[config.mk]
export PLATFORM = asap7
export DESIGN_NAME = tlight_lamp_monitor_flat
export DESIGN_NICKNAME = d
export VERILOG_FILES = /design/src/rtl/tlight_package.sv /design/src/rtl/tlight_lamp_monitor_if.sv /design/src/rtl/tlight_lamp_monitor.sv /design/src/flat_wrapper.sv
export SDC_FILE = /design/constraint.sdc
export NUM_CORES = 1
export LEC_CHECK = 0
export BUFFER_PORTS_ARGS = -buffer_cell BUFx2_ASAP7_75t_R
export CORE_MARGIN = 2
export CORE_UTILIZATION = 45
export CORNER = TC
export CTS_BUF_LIST = BUFx16f_ASAP7_75t_R
export DETAILED_ROUTE_END_ITERATION = 7
export GPL_ROUTABILITY_DRIVEN = 0
export GPL_TIMING_DRIVEN = 0
export MAX_ROUTING_LAYER = M5
export PLACE_DENSITY = 0.69
export RECOVER_POWER = 100
export REMOVE_ABC_BUFFERS = 1
export SLEW_MARGIN = 10
export SYNTH_ARGS = -nofsm -noshare
export SYNTH_HDL_FRONTEND = slang
export SYNTH_SLANG_ARGS = --single-unit
[constraint.sdc]
# times in ps, capacitances in fF
create_clock -name clock -period 238 [get_ports clock]
set_clock_uncertainty 15 [all_clocks]
set_input_delay 47.6 -clock clock [delete_from_list [all_inputs] [get_ports clock]]
set_output_delay 47.6 -clock clock [all_outputs]
set_load 3 [all_outputs]
[src/rtl/tlight_package.sv]
// Shared aspect encoding used by the traffic-light controller and its downstream monitor.
package tlight_package;

    typedef enum logic [1:0] {
        RED    = 2'd0,
        YELLOW = 2'd1,
        GREEN  = 2'd2
    } tlight_control_t;

endpackage

[src/rtl/tlight_lamp_monitor_if.sv]
// Aspect inputs, fault-clear request and lamp/fault outputs of tlight_lamp_monitor.
interface tlight_lamp_monitor_if;
    import tlight_package::*;

    tlight_control_t ns;
    tlight_control_t we;
    logic            fault_clear;
    logic [2:0]      ns_lamp;
    logic [2:0]      we_lamp;
    logic            fault;
    logic [1:0]      fault_code;

    modport master (
        output ns, we, fault_clear,
        input  ns_lamp, we_lamp, fault, fault_code
    );

    modport slave (
        input  ns, we, fault_clear,
        output ns_lamp, we_lamp, fault, fault_code
    );

endinterface

[src/rtl/tlight_lamp_monitor.sv]
// Safety monitor / lamp driver behind the traffic-light controller; latches faults and flashes yellow.
// Optional short-green check built when TLIGHT_LAMP_MONITOR_DWELL_CHECK_EN is defined.
module tlight_lamp_monitor
    import tlight_package::*;
#(
    parameter int MIN_GREEN  = 10,
    parameter int BLINK_HALF = 1
) (
    input logic           clock,
    input logic           reset,
    tlight_lamp_monitor_if.slave bus
);

    typedef enum logic {RUN = 1'b0, FAULT = 1'b1} state_t;

    localparam logic [3:0] BLINK_LAST = 4'(BLINK_HALF - 1);

    if (MIN_GREEN < 1 || MIN_GREEN > 31) begin : g_bad_min_green
        $error("MIN_GREEN out of range 1..31");
    end
    if (BLINK_HALF < 1 || BLINK_HALF > 15) begin : g_bad_blink_half
        $error("BLINK_HALF out of range 1..15");
    end

    function automatic logic [2:0] decode(input tlight_control_t c);
        case (c)
            RED:     decode = 3'b100;
            YELLOW:  decode = 3'b010;
            GREEN:   decode = 3'b001;
            default: decode = 3'b000;
        endcase
    endfunction

    function automatic logic is_valid(input tlight_control_t c);
        is_valid = (c == RED) || (c == YELLOW) || (c == GREEN);
    endfunction

    function automatic logic is_legal(input tlight_control_t p, input tlight_control_t c);
        is_legal = (p == c) ||
                   (p == RED    && c == YELLOW) ||
                   (p == YELLOW && c == GREEN)  ||
                   (p == GREEN  && c == YELLOW) ||
                   (p == YELLOW && c == RED);
    endfunction

    state_t          state, state_next;
    tlight_control_t prev_ns, prev_we, prev_ns_next, prev_we_next;
    logic [3:0]      blink_cnt, blink_cnt_next;
    logic            blink_phase, blink_phase_next;
    logic [2:0]      ns_lamp_next, we_lamp_next;
    logic            fault_next;
    logic [1:0]      fault_code_next;

    logic       conflict, bad_seq, short_green, exit_ok;
    logic [1:0] code;

    assign conflict = (bus.ns != RED) && (bus.we != RED);
    assign bad_seq  = !is_valid(bus.ns) || !is_valid(bus.we) ||
                      !is_legal(prev_ns, bus.ns) || !is_legal(prev_we, bus.we);
    assign exit_ok  = bus.fault_clear && (bus.ns == RED) && (bus.we == RED);

`ifdef TLIGHT_LAMP_MONITOR_DWELL_CHECK_EN
    localparam logic [4:0] MIN_G = 5'(MIN_GREEN);

    logic [4:0] green_cnt_ns, green_cnt_we;

    function automatic logic [4:0] green_step(input tlight_control_t c, input logic [4:0] cnt);
        if (c != GREEN)
            green_step = 5'd0;
        else if (cnt == 5'd31)
            green_step = cnt;
        else
            green_step = cnt + 5'd1;
    endfunction

    assign short_green = (prev_ns == GREEN && bus.ns != GREEN && green_cnt_ns < MIN_G) ||
                         (prev_we == GREEN && bus.we != GREEN && green_cnt_we < MIN_G);

    // Counters only advance on clean RUN cycles; leaving FAULT restarts them.
    always_ff @(posedge clock or posedge reset) begin
        if (reset) begin
            green_cnt_ns <= 5'd0;
            green_cnt_we <= 5'd0;
        end else if (state == RUN && code == 2'd0) begin
            green_cnt_ns <= green_step(bus.ns, green_cnt_ns);
            green_cnt_we <= green_step(bus.we, green_cnt_we);
        end else if (state == FAULT && exit_ok) begin
            green_cnt_ns <= 5'd0;
            green_cnt_we <= 5'd0;
        end
    end
`else
    assign short_green = 1'b0;
`endif

    always_comb begin
        code = 2'd0;
        if (conflict)
            code = 2'd1;
        else if (bad_seq)
            code = 2'd2;
        else if (short_green)
            code = 2'd3;
    end

    always_ff @(posedge clock or posedge reset) begin
        if (reset)
            state <= RUN;
        else
            state <= state_next;
    end

    always_comb begin
        state_next = state;
        case (state)
            RUN:     if (code != 2'd0) state_next = FAULT;
            FAULT:   if (exit_ok)      state_next = RUN;
            default: state_next = RUN;
        endcase
    end

    always_comb begin
        ns_lamp_next     = bus.ns_lamp;
        we_lamp_next     = bus.we_lamp;
        fault_next       = bus.fault;
        fault_code_next  = bus.fault_code;
        prev_ns_next     = prev_ns;
        prev_we_next     = prev_we;
        blink_cnt_next   = blink_cnt;
        blink_phase_next = blink_phase;
        case (state)
            RUN: begin
                if (code != 2'd0) begin
                    ns_lamp_next     = 3'b000;
                    we_lamp_next     = 3'b000;
                    fault_next       = 1'b1;
                    fault_code_next  = code;
                    blink_cnt_next   = 4'd0;
                    blink_phase_next = 1'b0;
                end else begin
                    ns_lamp_next = decode(bus.ns);
                    we_lamp_next = decode(bus.we);
                    prev_ns_next = bus.ns;
                    prev_we_next = bus.we;
                end
            end
            FAULT: begin
                if (exit_ok) begin
                    ns_lamp_next    = 3'b100;
                    we_lamp_next    = 3'b100;
                    fault_next      = 1'b0;
                    fault_code_next = 2'd0;
                    prev_ns_next    = RED;
                    prev_we_next    = RED;
                end else begin
                    // Lamps follow the phase being written, so the first flash lands BLINK_HALF edges in.
                    if (blink_cnt == BLINK_LAST) begin
                        blink_cnt_next   = 4'd0;
                        blink_phase_next = !blink_phase;
                    end else begin
                        blink_cnt_next = blink_cnt + 4'd1;
                    end
                    ns_lamp_next = blink_phase_next ? 3'b010 : 3'b000;
                    we_lamp_next = blink_phase_next ? 3'b010 : 3'b000;
                end
            end
            default: ;
        endcase
    end

    always_ff @(posedge clock or posedge reset) begin
        if (reset) begin
            bus.ns_lamp    <= 3'b100;
            bus.we_lamp    <= 3'b100;
            bus.fault      <= 1'b0;
            bus.fault_code <= 2'd0;
            prev_ns        <= RED;
            prev_we        <= RED;
            blink_cnt      <= 4'd0;
            blink_phase    <= 1'b0;
        end else begin
            bus.ns_lamp    <= ns_lamp_next;
            bus.we_lamp    <= we_lamp_next;
            bus.fault      <= fault_next;
            bus.fault_code <= fault_code_next;
            prev_ns        <= prev_ns_next;
            prev_we        <= prev_we_next;
            blink_cnt      <= blink_cnt_next;
            blink_phase    <= blink_phase_next;
        end
    end

endmodule

[src/flat_wrapper.sv]
// flat-port wrapper written by rule: the top's interface ports become plain ports
module tlight_lamp_monitor_flat import tlight_package::*;
#(
    parameter int MIN_GREEN  = 10,
    parameter int BLINK_HALF = 1
)
  (clock, reset, bus_ns, bus_we, bus_fault_clear, bus_ns_lamp, bus_we_lamp, bus_fault, bus_fault_code);
  tlight_lamp_monitor_if bus_i ();
  input logic clock;
  input logic reset;
  input wire logic [$bits(bus_i.ns)-1:0] bus_ns;
  input wire logic [$bits(bus_i.we)-1:0] bus_we;
  input wire logic [$bits(bus_i.fault_clear)-1:0] bus_fault_clear;
  output wire logic [$bits(bus_i.ns_lamp)-1:0] bus_ns_lamp;
  output wire logic [$bits(bus_i.we_lamp)-1:0] bus_we_lamp;
  output wire logic [$bits(bus_i.fault)-1:0] bus_fault;
  output wire logic [$bits(bus_i.fault_code)-1:0] bus_fault_code;
  assign bus_i.ns = bus_ns;
  assign bus_i.we = bus_we;
  assign bus_i.fault_clear = bus_fault_clear;
  assign bus_ns_lamp = bus_i.ns_lamp;
  assign bus_we_lamp = bus_i.we_lamp;
  assign bus_fault = bus_i.fault;
  assign bus_fault_code = bus_i.fault_code;
  tlight_lamp_monitor #(.MIN_GREEN(MIN_GREEN), .BLINK_HALF(BLINK_HALF)) u_core (.clock(clock), .reset(reset), .bus(bus_i));
endmodule
# --- Yosys cells after proc, flatten, opt, wreduce, memory -nomap -nowiden ---
# Index checks and enable logic that the tools add are counted.
totals:
  regBits: 19
  out_inout_bits: 9
op_classes:
  n_addsub: 1
  eq_ne: 14
  muxes: 33
  n_bitwise: 1
  reduce_logical: 42
ops:
  columns: ["operator", "count"]
  rows:
  - ["one-hot mux 3 bit (3 select lines)", 2]
  - ["logical OR 1 bit", 15]
  - ["2-to-1 mux 2 bit", 7]
  - ["2-to-1 mux 4 bit", 3]
  - ["one-hot mux 2 bit (2 select lines)", 3]
  - ["one-hot mux 3 bit (2 select lines)", 2]
  - ["logical AND 1 bit", 11]
  - ["2-to-1 mux 1 bit", 9]
  - ["2-to-1 mux 3 bit", 3]
  - ["equality test 2 x 1 -> 1 bit, second input constant", 4]
  - ["equality test 2 bit, second input constant", 4]
  - ["zero test 2 bit", 4]
  - ["one-hot mux 4 bit (2 select lines)", 1]
  - ["inequality test 2 bit, second input constant", 3]
  - ["one-hot mux 1 bit (2 select lines)", 3]
  - ["AND reduction 2 bit", 3]
  - ["nonzero test 2 bit", 3]
  - ["zero test 1 bit", 5]
  - ["adder 4 x 1 -> 4 bit, second input constant", 1]
  - ["equality test 2 bit", 2]
  - ["zero test 4 bit", 1]
  - ["inequality test 2 x 1 -> 1 bit, second input constant", 1]
  - ["NOT 1 bit", 1]

# --- Depth between registers and ports, before layout ---
# Gate-level depths: netlist of run 1.
logic_depth:
  word_depth: 14
  mapped_depth: 5
  depth_no_buf: 4

# --- Worst setup path before layout of run 1 ---
# No wires, ideal clock.
synth_timing:
  path_kind: "reg-to-reg"
  startpoint: "register u_core.prev_we[1]"
  endpoint: "register u_core.prev_ns[0]"
  setup_ps: 8.7
  arrival_ps: 211.4
  required_ps: 214.3
  path_slack_ps: 3.0
  path_stages_with_launch: 6
  path_cell_list: "DFFASRHQNx1 AO21x1 AO22x2 OA33x2 BUFx6f AO32x1"
synth_between:
  elab_chain_len: 13
synth_lines:
  columns: ["item", "line", "source"]
  rows:
  - ["start: declaration", "tlight_lamp_monitor.sv:47", "tlight_control_t prev_ns, prev_we, prev_ns_next, prev_we_next;"]
  - ["start signal: assignment", "tlight_lamp_monitor.sv:187", "prev_we <= prev_we_next;"]
  - ["zero test 2 bit", "tlight_lamp_monitor.sv:40", "(p == RED && c == YELLOW) ||"]
  - ["logical AND 1 bit", "tlight_lamp_monitor.sv:40", null]
  - ["logical OR 1 bit", "tlight_lamp_monitor.sv:39", "is_legal = (p == c) ||"]
  - ["logical OR 1 bit", "tlight_lamp_monitor.sv:40", null]
  - ["logical OR 1 bit", "tlight_lamp_monitor.sv:41", "(p == YELLOW && c == GREEN) ||"]
  - ["logical OR 1 bit *", "tlight_lamp_monitor.sv:42", "(p == GREEN && c == YELLOW) ||"]
  - ["zero test 1 bit *", "tlight_lamp_monitor.sv:59", "!is_legal(prev_ns, bus.ns) || !is_legal(prev_we, bus.we);"]
  - ["logical OR 1 bit *", "tlight_lamp_monitor.sv:59", null]
  - ["2-to-1 mux 2 bit *", "tlight_lamp_monitor.sv:100", "else if (bad_seq)"]
  - ["2-to-1 mux 2 bit *", "tlight_lamp_monitor.sv:98", "if (conflict)"]
  - ["nonzero test 2 bit *", "tlight_lamp_monitor.sv:133", "if (code != 2'd0) begin"]
  - ["inequality test 2 bit (no source line) *", null, null]
  - ["AND reduction 2 bit (no source line) *", null, null]
  - ["end signal: assignment", "tlight_lamp_monitor.sv:186", "prev_ns <= prev_ns_next;"]
  - ["end: declaration", "tlight_lamp_monitor.sv:47", null]
# Every way passes the cells marked *; elsewhere a longest branch is shown, timed or not.
# A chain may end at the register's enable or synchronous reset.

# --- Worst setup path after layout of run 1 ---
layout_timing:
  startpoint: "register u_core.prev_ns[1]"
  endpoint: "register u_core.prev_ns[1]"
layout_between:
  elab_chain_len: 14
layout_lines:
  columns: ["item", "line", "source"]
  rows:
  - ["zero test 2 bit", "tlight_lamp_monitor.sv:40", null]
  - ["logical AND 1 bit", "tlight_lamp_monitor.sv:40", null]
  - ["logical OR 1 bit", "tlight_lamp_monitor.sv:39", null]
  - ["logical OR 1 bit", "tlight_lamp_monitor.sv:40", null]
  - ["logical OR 1 bit", "tlight_lamp_monitor.sv:41", null]
  - ["logical OR 1 bit *", "tlight_lamp_monitor.sv:42", null]
  - ["zero test 1 bit *", "tlight_lamp_monitor.sv:59", null]
  - ["logical OR 1 bit *", "tlight_lamp_monitor.sv:58", "assign bad_seq = !is_valid(bus.ns) || !is_valid(bus.we) ||"]
  - ["logical OR 1 bit *", "tlight_lamp_monitor.sv:59", null]
  - ["2-to-1 mux 2 bit *", "tlight_lamp_monitor.sv:100", null]
  - ["2-to-1 mux 2 bit *", "tlight_lamp_monitor.sv:98", null]
  - ["nonzero test 2 bit *", "tlight_lamp_monitor.sv:133", null]
  - ["inequality test 2 bit (no source line) *", null, null]
  - ["AND reduction 2 bit (no source line) *", null, null]
# Marked as above.

==> results of run 1 <==
## through the flow
step	power, mW	std cells	TNS (ps)
final	0.3806	176	0
after floorplan	0.2318	116	0
after global routing	0.3947	176	-22.01
after global placement	0.2520	171	-35.88
after CTS	0.3838	176	0
after detailed placement	0.2546	171	-37.14
## flip-flops by register name (all words and copies together) (netlist names)
signal	flops
u_core.blink_cnt	4
u_core.bus.ns_lamp	3
u_core.bus.we_lamp	3
u_core.bus.fault_code	2
u_core.prev_ns	2
u_core.prev_we	2
u_core.blink_phase	1
u_core.bus.fault	1
u_core.state	1
## what timing repair did
action                                 CTS  global route
endpoints found under the hold margin    0             0
resized for setup                        1             0
setup endpoints to repair                6             7
pin swaps                                0             7
cloned                                   0             0
setup buffers                            1             0
## routing by layer
metal / vias up / global-route usage / share of wire
M7: - / - / 0
M6: 0 / - / 0
M5: 0 / 0.02233 / 0.065
M4: 14 / 0.01831 / 0.096
M3: 48 / 0.06422 / 0.46
M2: 559 / 0.06831 / 0.37
M1: 399 / - / -
## placed cells by master, fill, tap and decap left out
master        n
AND4x1        1
AOI22x1       1
NOR3x1        1
AOI21x1       4
OA21x2        4
AND2x2        3
OR3x1         5
OR5x1         1
OAI22x1       2
OR2x6         1
NAND2x2       1
BUFx3         1
NOR2x1        2
AO32x1        8
OAI21x1       1
NOR3x2        1
NAND2x1       1
AO22x2        1
OR2x2         2
OA33x2        1
NAND3x1       1
XNOR2x2       2
TIEHIx1      19
INVx1        24
OA31x2        1
BUFx2        15
BUFx16f       3
OA211x2       1
AO21x1        6
DFFASRHQNx1  19
OR4x1         3
## worst max-delay path, cell delays in order (launching register included)
cell and delay [ps]:
DFFASRHQNx1 68, AO21x1 27, AO22x2 36, OA33x2 49, AO32x1 37
## final cells by class
| type | instances | area, µm² |
|---|---|---|
| fillers | 167 | 11.80 |
| flip-flops and latches | 19 | 7.203 |
| multi-input cells | 55 | 6.430 |
| repair buffers | 16 | 1.181 |
| well taps | 40 | 1.166 |
| inverters | 23 | 1.006 |
| clock buffers | 3 | 0.9623 |
| tie cells | 19 | 0.8311 |
| clock inverters | 1 | 0.04374 |
## report_power, final
| part | total (mW) | leakage [nW] | internal (mW) | switching [mW] |
|---|---|---|---|---|
| Clock | 0.124 | 1.56 | 0.0879 | 0.0360 |
| Combinational | 0.128 | 7.47 | 0.0678 | 0.0605 |
| Sequential | 0.128 | 3.08 | 0.109 | 0.0193 |
## kinds of logic (layout without fill, tap and decap cells)
logic type,count (synthesis),count (layout),share of synthesized area
buf+inv,26,43,0.08789
simple gates,23,23,0.1699
compound gates,30,30,0.2354
flops,19,19,0.4824
other cells,1,19,0.002930
xor+xnor,2,2,0.02148
## worst max path at each step
stage / depth (start not counted) / to / slack [ps]
after floorplan: 4 / u_core.bus.ns_lamp[1] / 8
after global placement: 5 / u_core.prev_we[1] / -7
after detailed placement: 5 / u_core.prev_ns[1] / -9
after CTS: 4 / u_core.prev_ns[1] / 0.4
after global routing: 4 / u_core.prev_ns[1] / -4
final: 4 / u_core.prev_ns[1] / 0.5
==> impl_results.md, run 1 <==
* Starting Density at 0.4876
* Die area at 95.26 µm²
* Largest net degree at the start of global routing at 20
* Antenna diodes at 0
* # nets final at 144
* Yosys reg bits at 19
* Worst-skew pair later-pin latency at 36 ps
* Total gr overflow at 0
* CTS tree: done
* R2R depth at 4
* IO Pins at 16
* FP Rows at 20
* Final period util at 0.9980
* Floorplan Core Area at 30.62 µm²
* H-tree depth at 1
* GRT Util Overall at 0.04564
* Routed via count at 1,020
* Slew Limit Fails at 0
* Vias/cell at 5.795
* CTS max path bufs at 2
* CP Data Arrival Time at 254 ps
* Max FO, Critical Path at 6
* Critical Setup Path Class: flip-flop to flip-flop
* Hold Crit Start: bus_ns[1]
* Pre-CTS WS at -8.733 ps
* Fin util at 0.6148
* Post-route ant nets at 0
* Post-Syn Area at 14.93 µm²
* Worst r2r src: u_core.prev_ns[1]
* Top cells by count, synth: INVx1, DFFASRHQNx1, AO32x1
* Worst hold slack at 26.74 ps
* MaxCap Viol Count at 0
* Hpwl dp at 201.8 µm
* Die height at 9.760 µm
* Async set-reset flop share out of synthesis at 1.000
* R2r endpoint: u_core.prev_ns[1]
* Pwr/cell area at 20,220 nW/µm²
* RSZ-0062 raised after global routing: true
* Count leader, synth: INVx1
* Worst Setup SP: u_core.prev_ns[1]
* Reg2Reg Setup Slack at 0.5 ps
* Fin. Hold Viols at 0
* Routed Wire Length at 261 µm
* CP Data Required Time at 254 ps
* DRT iter0 DRCs at 20
* Wire length on M3 at 121 µm
* Clock sinks at 19
* M2 WL at 96 µm
* Share of layout cells above drive strength 1 at 0.2721
* Max Clock Freq at 4210 MHz
* Startpoint Class: flip-flop
* Die width at 9.760 µm
* TritonCTS Buffers at 3
* WHS Path Cells at 2
* M4 routed wirelength at 25 µm
* DP Area at 17.67 µm²
* Setup ws final at 0.4652 ps
* Endpoint type of the worst setup path: flip-flop
* Synth top area cells: DFFASRHQNx1, INVx1, AO32x1, AO21x1, AOI21x1
* Hold endpoint: u_core.bus.ns_lamp[0]
* Cell taking the most area after synthesis: DFFASRHQNx1
* Vias in the first global route at 967
* Worst VDD drop at 0.01109 V
* Post-CTS Hold Fix Bufs at 0
* Worst rel slew slack at 0.4849
* Lkg Pwr at 12.11 nW
* Port bufs at 15
* TritonRoute pass-1 iters at 3
* Ys Warns at 1
* Post-Synthesis Cells at 101
* Status: finished clean
* Avg Cell Area, Syn at 0.1478 µm²
* Clk slew on worst S/H paths at 10 ps
* WL per Instance at 1.483 µm
* Root Driver: BUFx16f
* Main flop type after synthesis: DFFASRHQNx1
* Fin crit period at 237.5 ps
* Register area share after synthesis at 0.4824
* Min-Delay Path Class: primary input to flip-flop
* Netlist cell types at 30
* Area grow syn2layout at 26.07%
* First-pass GRT wire length at 442 µm
* Measured slew at the worst slew-check pin at 164.8 ps
* Endpoints failing setup at 0
* DRC viols at 0
* Post-route design area at 18.82 µm²
* Synth top area share at 0.4824
Power figures use the tool's default switching activity.
==> run 2: changes to the inputs <==
Settings changed: CORE_UTILIZATION 45 to 51, PLACE_DENSITY 0.69 to 0.76, SETUP_SLACK_MARGIN set to 20.0.
==> run 2 against run 1 <==
Sequential share of layout area fell by 2.4 points. Combinational power is 18% higher. Highest routed layer unchanged. Global-route usage up 1.0 points.
==> impl_results.md, run 2 (synthesized netlist as in run 1, its figures left out) <==
* Status: finished clean
* Lkg Pwr at 14.38 nW
* Post-route design area at 20.08 µm²
* Area grow syn2layout at 34.47%
* Top reg by flops: u_core.blink_cnt
* DP Area at 17.61 µm²
* DRT iter0 DRCs at 38
* MaxCap Viol Count at 0
* Post-route ant nets at 0
* Critical Setup Path Class: flip-flop to flip-flop
* Fin. Hold Viols at 0
* Hold Crit Start: bus_ns[1]
* H-tree depth at 1
* Slew Limit Fails at 0
* Overall power at 0.4009 mW
* CP Data Required Time at 254 ps
* Routed via count at 1,070
* Vias in the first global route at 994
* Antenna diodes at 0
* Share of layout cells above drive strength 1 at 0.3446
* Worst r2r src: u_core.prev_ns[0]
* DRC viols at 0
* Pre-CTS WS at -9.662 ps
* CTS max path bufs at 2
* Commonest non-fill, non-tap cells in the layout: INVx1, DFFASRHQNx1, TIEHIx1, BUFx2, BUFx3
* Switching Fraction at 0.3018
* Setup ws final at 3.147 ps
* Max reg flops at 4
* # nets final at 156
* Die width at 9.410 µm
* Comb pwr share at 0.376
* TritonRoute pass-1 iters at 2
* Top Registers: u_core.blink_cnt (4), u_core.bus.ns_lamp (3), u_core.bus.we_lamp (3)
* Pwr/cell area at 19,970 nW/µm²
* Worst VDD drop at 0.01197 V
* Measured slew at the worst slew-check pin at 162.5 ps
* Die area at 88.55 µm²
* Die height at 9.410 µm
* CP Data Arrival Time at 251 ps
* Largest net degree at the start of global routing at 20
* Final period util at 0.9868
* Floorplan Core Area at 27.43 µm²
* Startpoint Class: flip-flop
* Endpoint type of the worst setup path: flip-flop
* Reg2Reg Setup Slack at 3 ps
* CTS tree: done
* Clock sinks at 19
* Fin crit period at 234.9 ps
* Min-Delay Path Class: primary input to flip-flop
* Sequential share of power at 0.313
* Commonest non-fill, non-tap cell in the layout: INVx1
* WL per Instance at 1.554 µm
* FP Rows at 19
* Clk slew on worst S/H paths at 10 ps
* Worst-skew pair later-pin latency at 37 ps
* Psw at 0.1210 mW
* Endpoints failing setup at 0
* RSZ-0062 raised after global routing: true
* Clock power frac at 0.312
* Root Driver: BUFx16f
* Hpwl dp at 197.2 µm
* Internal power at 0.2799 mW
* Max Clock Freq at 4258 MHz
* Port bufs at 15
* Worst hold slack at 25.65 ps
* TritonCTS Buffers at 3
* Max FO, Critical Path at 6
* Vias/cell at 5.753
* Post-CTS Hold Fix Bufs at 0
* Routed Wire Length at 289 µm
* Starting Density at 0.5444
* Total gr overflow at 0
* GRT Util Overall at 0.05597
* First-pass GRT wire length at 483 µm
* Worst Setup SP: u_core.prev_ns[0]
* IO Pins at 16
* Worst rel slew slack at 0.4922
==> run 2: final timing paths <==
| path | end | cells after the start |
|---|---|---|
| setup / recovery | u_core.prev_ns[1] | 4 |
| max in group asynchronous | u_core.bus.we_lamp[2] | 2 |
| hold / removal | u_core.bus.ns_lamp[0] | 2 |
| hold reg to reg | u_core.bus.fault_code[1] | 1 |
| setup reg to reg | u_core.prev_ns[1] | 4 |
| min in group asynchronous | u_core.blink_cnt[2] | 2 |
==> run 2: power groups by stage <==
stage,clock (mW),combinational (mW),sequential (mW)
after detailed placement,0,0.121,0.132
after floorplan,0,0.102,0.130
final,0.125,0.151,0.125
after CTS,0.126,0.150,0.125
after global placement,0,0.120,0.132
after global routing,0.131,0.158,0.127
==> run 2: timing repair <==
action | CTS | global route
gates cloned | 0 | 0
resized for setup | 2 | 0
pin swaps | 8 | 5
setup buffers | 12 | 1
hold endpoints to repair | 0 | 0
endpoints found under the setup margin | 15 | 17
==> run 2: per-stage QoR <==
step	setup TNS (ps)	std cells	util
after floorplan	0	116	-
after global placement	-30.38	169	0.6422
after detailed placement	-50.02	169	0.6422
after CTS	0	185	0.7289
after global routing	-6.241	186	0.7321
final	0	186	0.7321
==> run 2: area by class of cell <==
cell class                 count  area [µm²]
fill                         121       7.348
multi-input combinational     55       6.561
tie                           19      0.8311
inverter                      23       1.006
timing repair buffer          28       2.347
sequential                    19       7.203
clock inverter                 1     0.05832
tap                           38       1.108
clock buffer                   3      0.9623
==> run 2: routing by layer <==
| metal | vias up | GRT usage | routed length (µm) |
|---|---|---|---|
| M1 | 422 | - | - |
| M5 | 0 | 0.02464 | 18 |
| M2 | 563 | 0.09161 | 101 |
| M7 | - | - | 0 |
| M3 | 68 | 0.07586 | 144 |
| M6 | 0 | - | 0 |
| M4 | 17 | 0.02020 | 26 |
==> run 2: worst max-delay path, stage by stage (launching register included) <==
cell and delay [ps]:
DFFASRHQNx1 64, AO21x1 28, AO22x2 36, OA33x2 50, AO32x1 36
==> run 3: changes to the inputs <==
--- a/config.mk
+++ b/config.mk
@@ -7,5 +7,4 @@
 export LEC_CHECK = 0
-export BUFFER_PORTS_ARGS = -buffer_cell BUFx2_ASAP7_75t_R
 export CORE_MARGIN = 2
-export CORE_UTILIZATION = 51
+export CORE_UTILIZATION = 55
 export CORNER = TC
@@ -13,2 +12,3 @@
 export DETAILED_ROUTE_END_ITERATION = 7
+export DONT_BUFFER_PORTS = 1
 export GPL_ROUTABILITY_DRIVEN = 0
--- a/constraint.sdc
+++ b/constraint.sdc
@@ -5,2 +5,2 @@
 set_output_delay 47.6 -clock clock [all_outputs]
-set_load 3 [all_outputs]
+set_load 0.5 [all_outputs]
==> run 3 against run 2 <==
Combinational power fell by 18%. Core utilization fell by 0.11 points. Power fell by 7.0%. Die area fell by 4.2%. Critical path type unchanged. Critical endpoint unchanged.
==> impl_results.md, run 3 (synthesized netlist as in run 1, its figures left out) <==
* Area grow syn2layout at 22.07%
* RSZ-0062 raised after global routing: true
* Max FO, Critical Path at 6
* CTS max path bufs at 2
* IO Pins at 16
* Max reg flops at 4
* # nets final at 136
* Worst rel slew slack at 0.5034
* Min-Delay Path Class: primary input to flip-flop
* Top Registers: u_core.blink_cnt (4), u_core.bus.ns_lamp (3), u_core.bus.we_lamp (3)
* Root Driver: BUFx16f
* Worst VDD drop at 0.01510 V
* Endpoints failing setup at 0
* Critical Setup Path Class: flip-flop to flip-flop
* WL per Instance at 1.671 µm
* Fillers at 133
* Starting Density at 0.5988
* Max incr delay on CP at 64 ps
* FP Rows at 18
* Slowest CP cell: DFFASRHQNx1
* H-tree depth at 1
* Pwr/cell area at 20,470 nW/µm²
* Share of layout cells above drive strength 1 at 0.2266
* Worst-path cell chain: AO21x1 -> AO22x2 -> OA33x2 -> AO32x1
* Post-Place Cells at 152
* Vias in the first global route at 954
* Fin crit period at 234.9 ps
* Commonest non-fill, non-tap cells in the layout: INVx1, DFFASRHQNx1, TIEHIx1, AO32x1, BUFx3
* CP Data Required Time at 254 ps
* Pre-CTS WS at -11.41 ps
* Final period util at 0.9869
* DP Area at 16.46 µm²
* Vias/cell at 6.341
* Top reg by flops: u_core.blink_cnt
* Clk slew on worst S/H paths at 9 ps
* Die width at 9.210 µm
* DRT iter0 DRCs at 25
* Critical path buffer and inverter count at 0
* Routed Wire Length at 274 µm
* Overall power at 0.3731 mW
* Die height at 9.210 µm
* Post-route design area at 18.23 µm²
* TritonRoute pass-1 iters at 4
* Total gr overflow at 0
* Setup ws final at 3.115 ps
* MaxCap Viol Count at 0
* Worst-skew pair later-pin latency at 36 ps
* Post-CTS Hold Fix Bufs at 0
* Endpoint type of the worst setup path: flip-flop
* Lkg Pwr at 11.90 nW
* CP delay by family, top: compound AO/OA/AOI/OAI gates
* Hpwl dp at 193.7 µm
* First-pass GRT wire length at 456 µm
* Post-route ant nets at 0
* Fin. Hold Viols at 0
* CP Data Arrival Time at 250 ps
* Largest net degree at the start of global routing at 20
* Commonest non-fill, non-tap cell in the layout: INVx1
* Non-Filler Instances at 164
* Die area at 84.82 µm²
* Port bufs at 0
* Measured slew at the worst slew-check pin at 158.9 ps
* GRT Util Overall at 0.05240
* TritonCTS Buffers at 3
* DRC viols at 0
* Startpoint Class: flip-flop
* Max Clock Freq at 4257 MHz
* Slew Limit Fails at 0
* Clock sinks at 19
* Routed via count at 1,040
* Floorplan Core Area at 24.93 µm²
* Antenna diodes at 0
* CTS tree: done
* Status: finished clean
[run 3: timing repair]
action / 4_1_cts / 5_1_grt
pin swaps: 3 / 4
setup endpoints to repair: 17 / 16
endpoints found under the hold margin: 0 / 0
setup buffers: 8 / 0
resized for setup: 1 / 0
[run 3: per-layer routing]
layer  part of all wire  routed length (µm)  track usage
M2                 0.33                  91      0.08320
M3                 0.49                 133      0.07600
M4                 0.11                  30      0.01500
M5                0.069                  19      0.02326
M6                    0                   0            -
M7                    0                   0            -
[run 3: cell type report]
cell class	count	area (µm²)	area share
Sequential cell	19	7.203	0.3952
Timing Repair Buffer	8	0.6998	0.03840
Clock inverter	1	0.04374	0.002400
Inverter	23	1.006	0.05520
Multi-Input combinational cell	55	6.430	0.3528
Tie cell	19	0.8311	0.04560
Tap cell	36	1.050	0.05760
Clock buffer	3	0.9623	0.05280
[run 3: power by group]
part	internal, mW	total (mW)	leakage [nW]	switching (mW)
logic	0.0683	0.124	7.26	0.0555
registers	0.109	0.126	3.08	0.0170
clock network	0.0879	0.123	1.56	0.0353
[run 3: worst paths after layout]
path | start | to | slack, ps | cells after the start
max | u_core.prev_we[0] | u_core.prev_ns[1] | 3 | 4
min | bus_ns[1] | u_core.bus.ns_lamp[0] | 1 | 1
max reg2reg | u_core.prev_we[0] | u_core.prev_ns[1] | 3 | 4
min reg2reg | u_core.bus.fault_code[1] | u_core.bus.fault_code[1] | 47 | 1
max in group asynchronous | reset | u_core.bus.ns_lamp[2] | 124 | 1
min in group asynchronous | reset | u_core.bus.we_lamp[1] | 17 | 1
[run 3: stage by stage]
step	hold slack [ps]	utilization	setup TNS, ps
after floorplan	39.41	-	0
after global placement	40.16	0.6602	-23.55
after detailed placement	40.15	0.6602	-36.76
after CTS	1.224	0.7310	0
after global routing	0.7495	0.7310	-2.237
final	1.386	0.7310	0
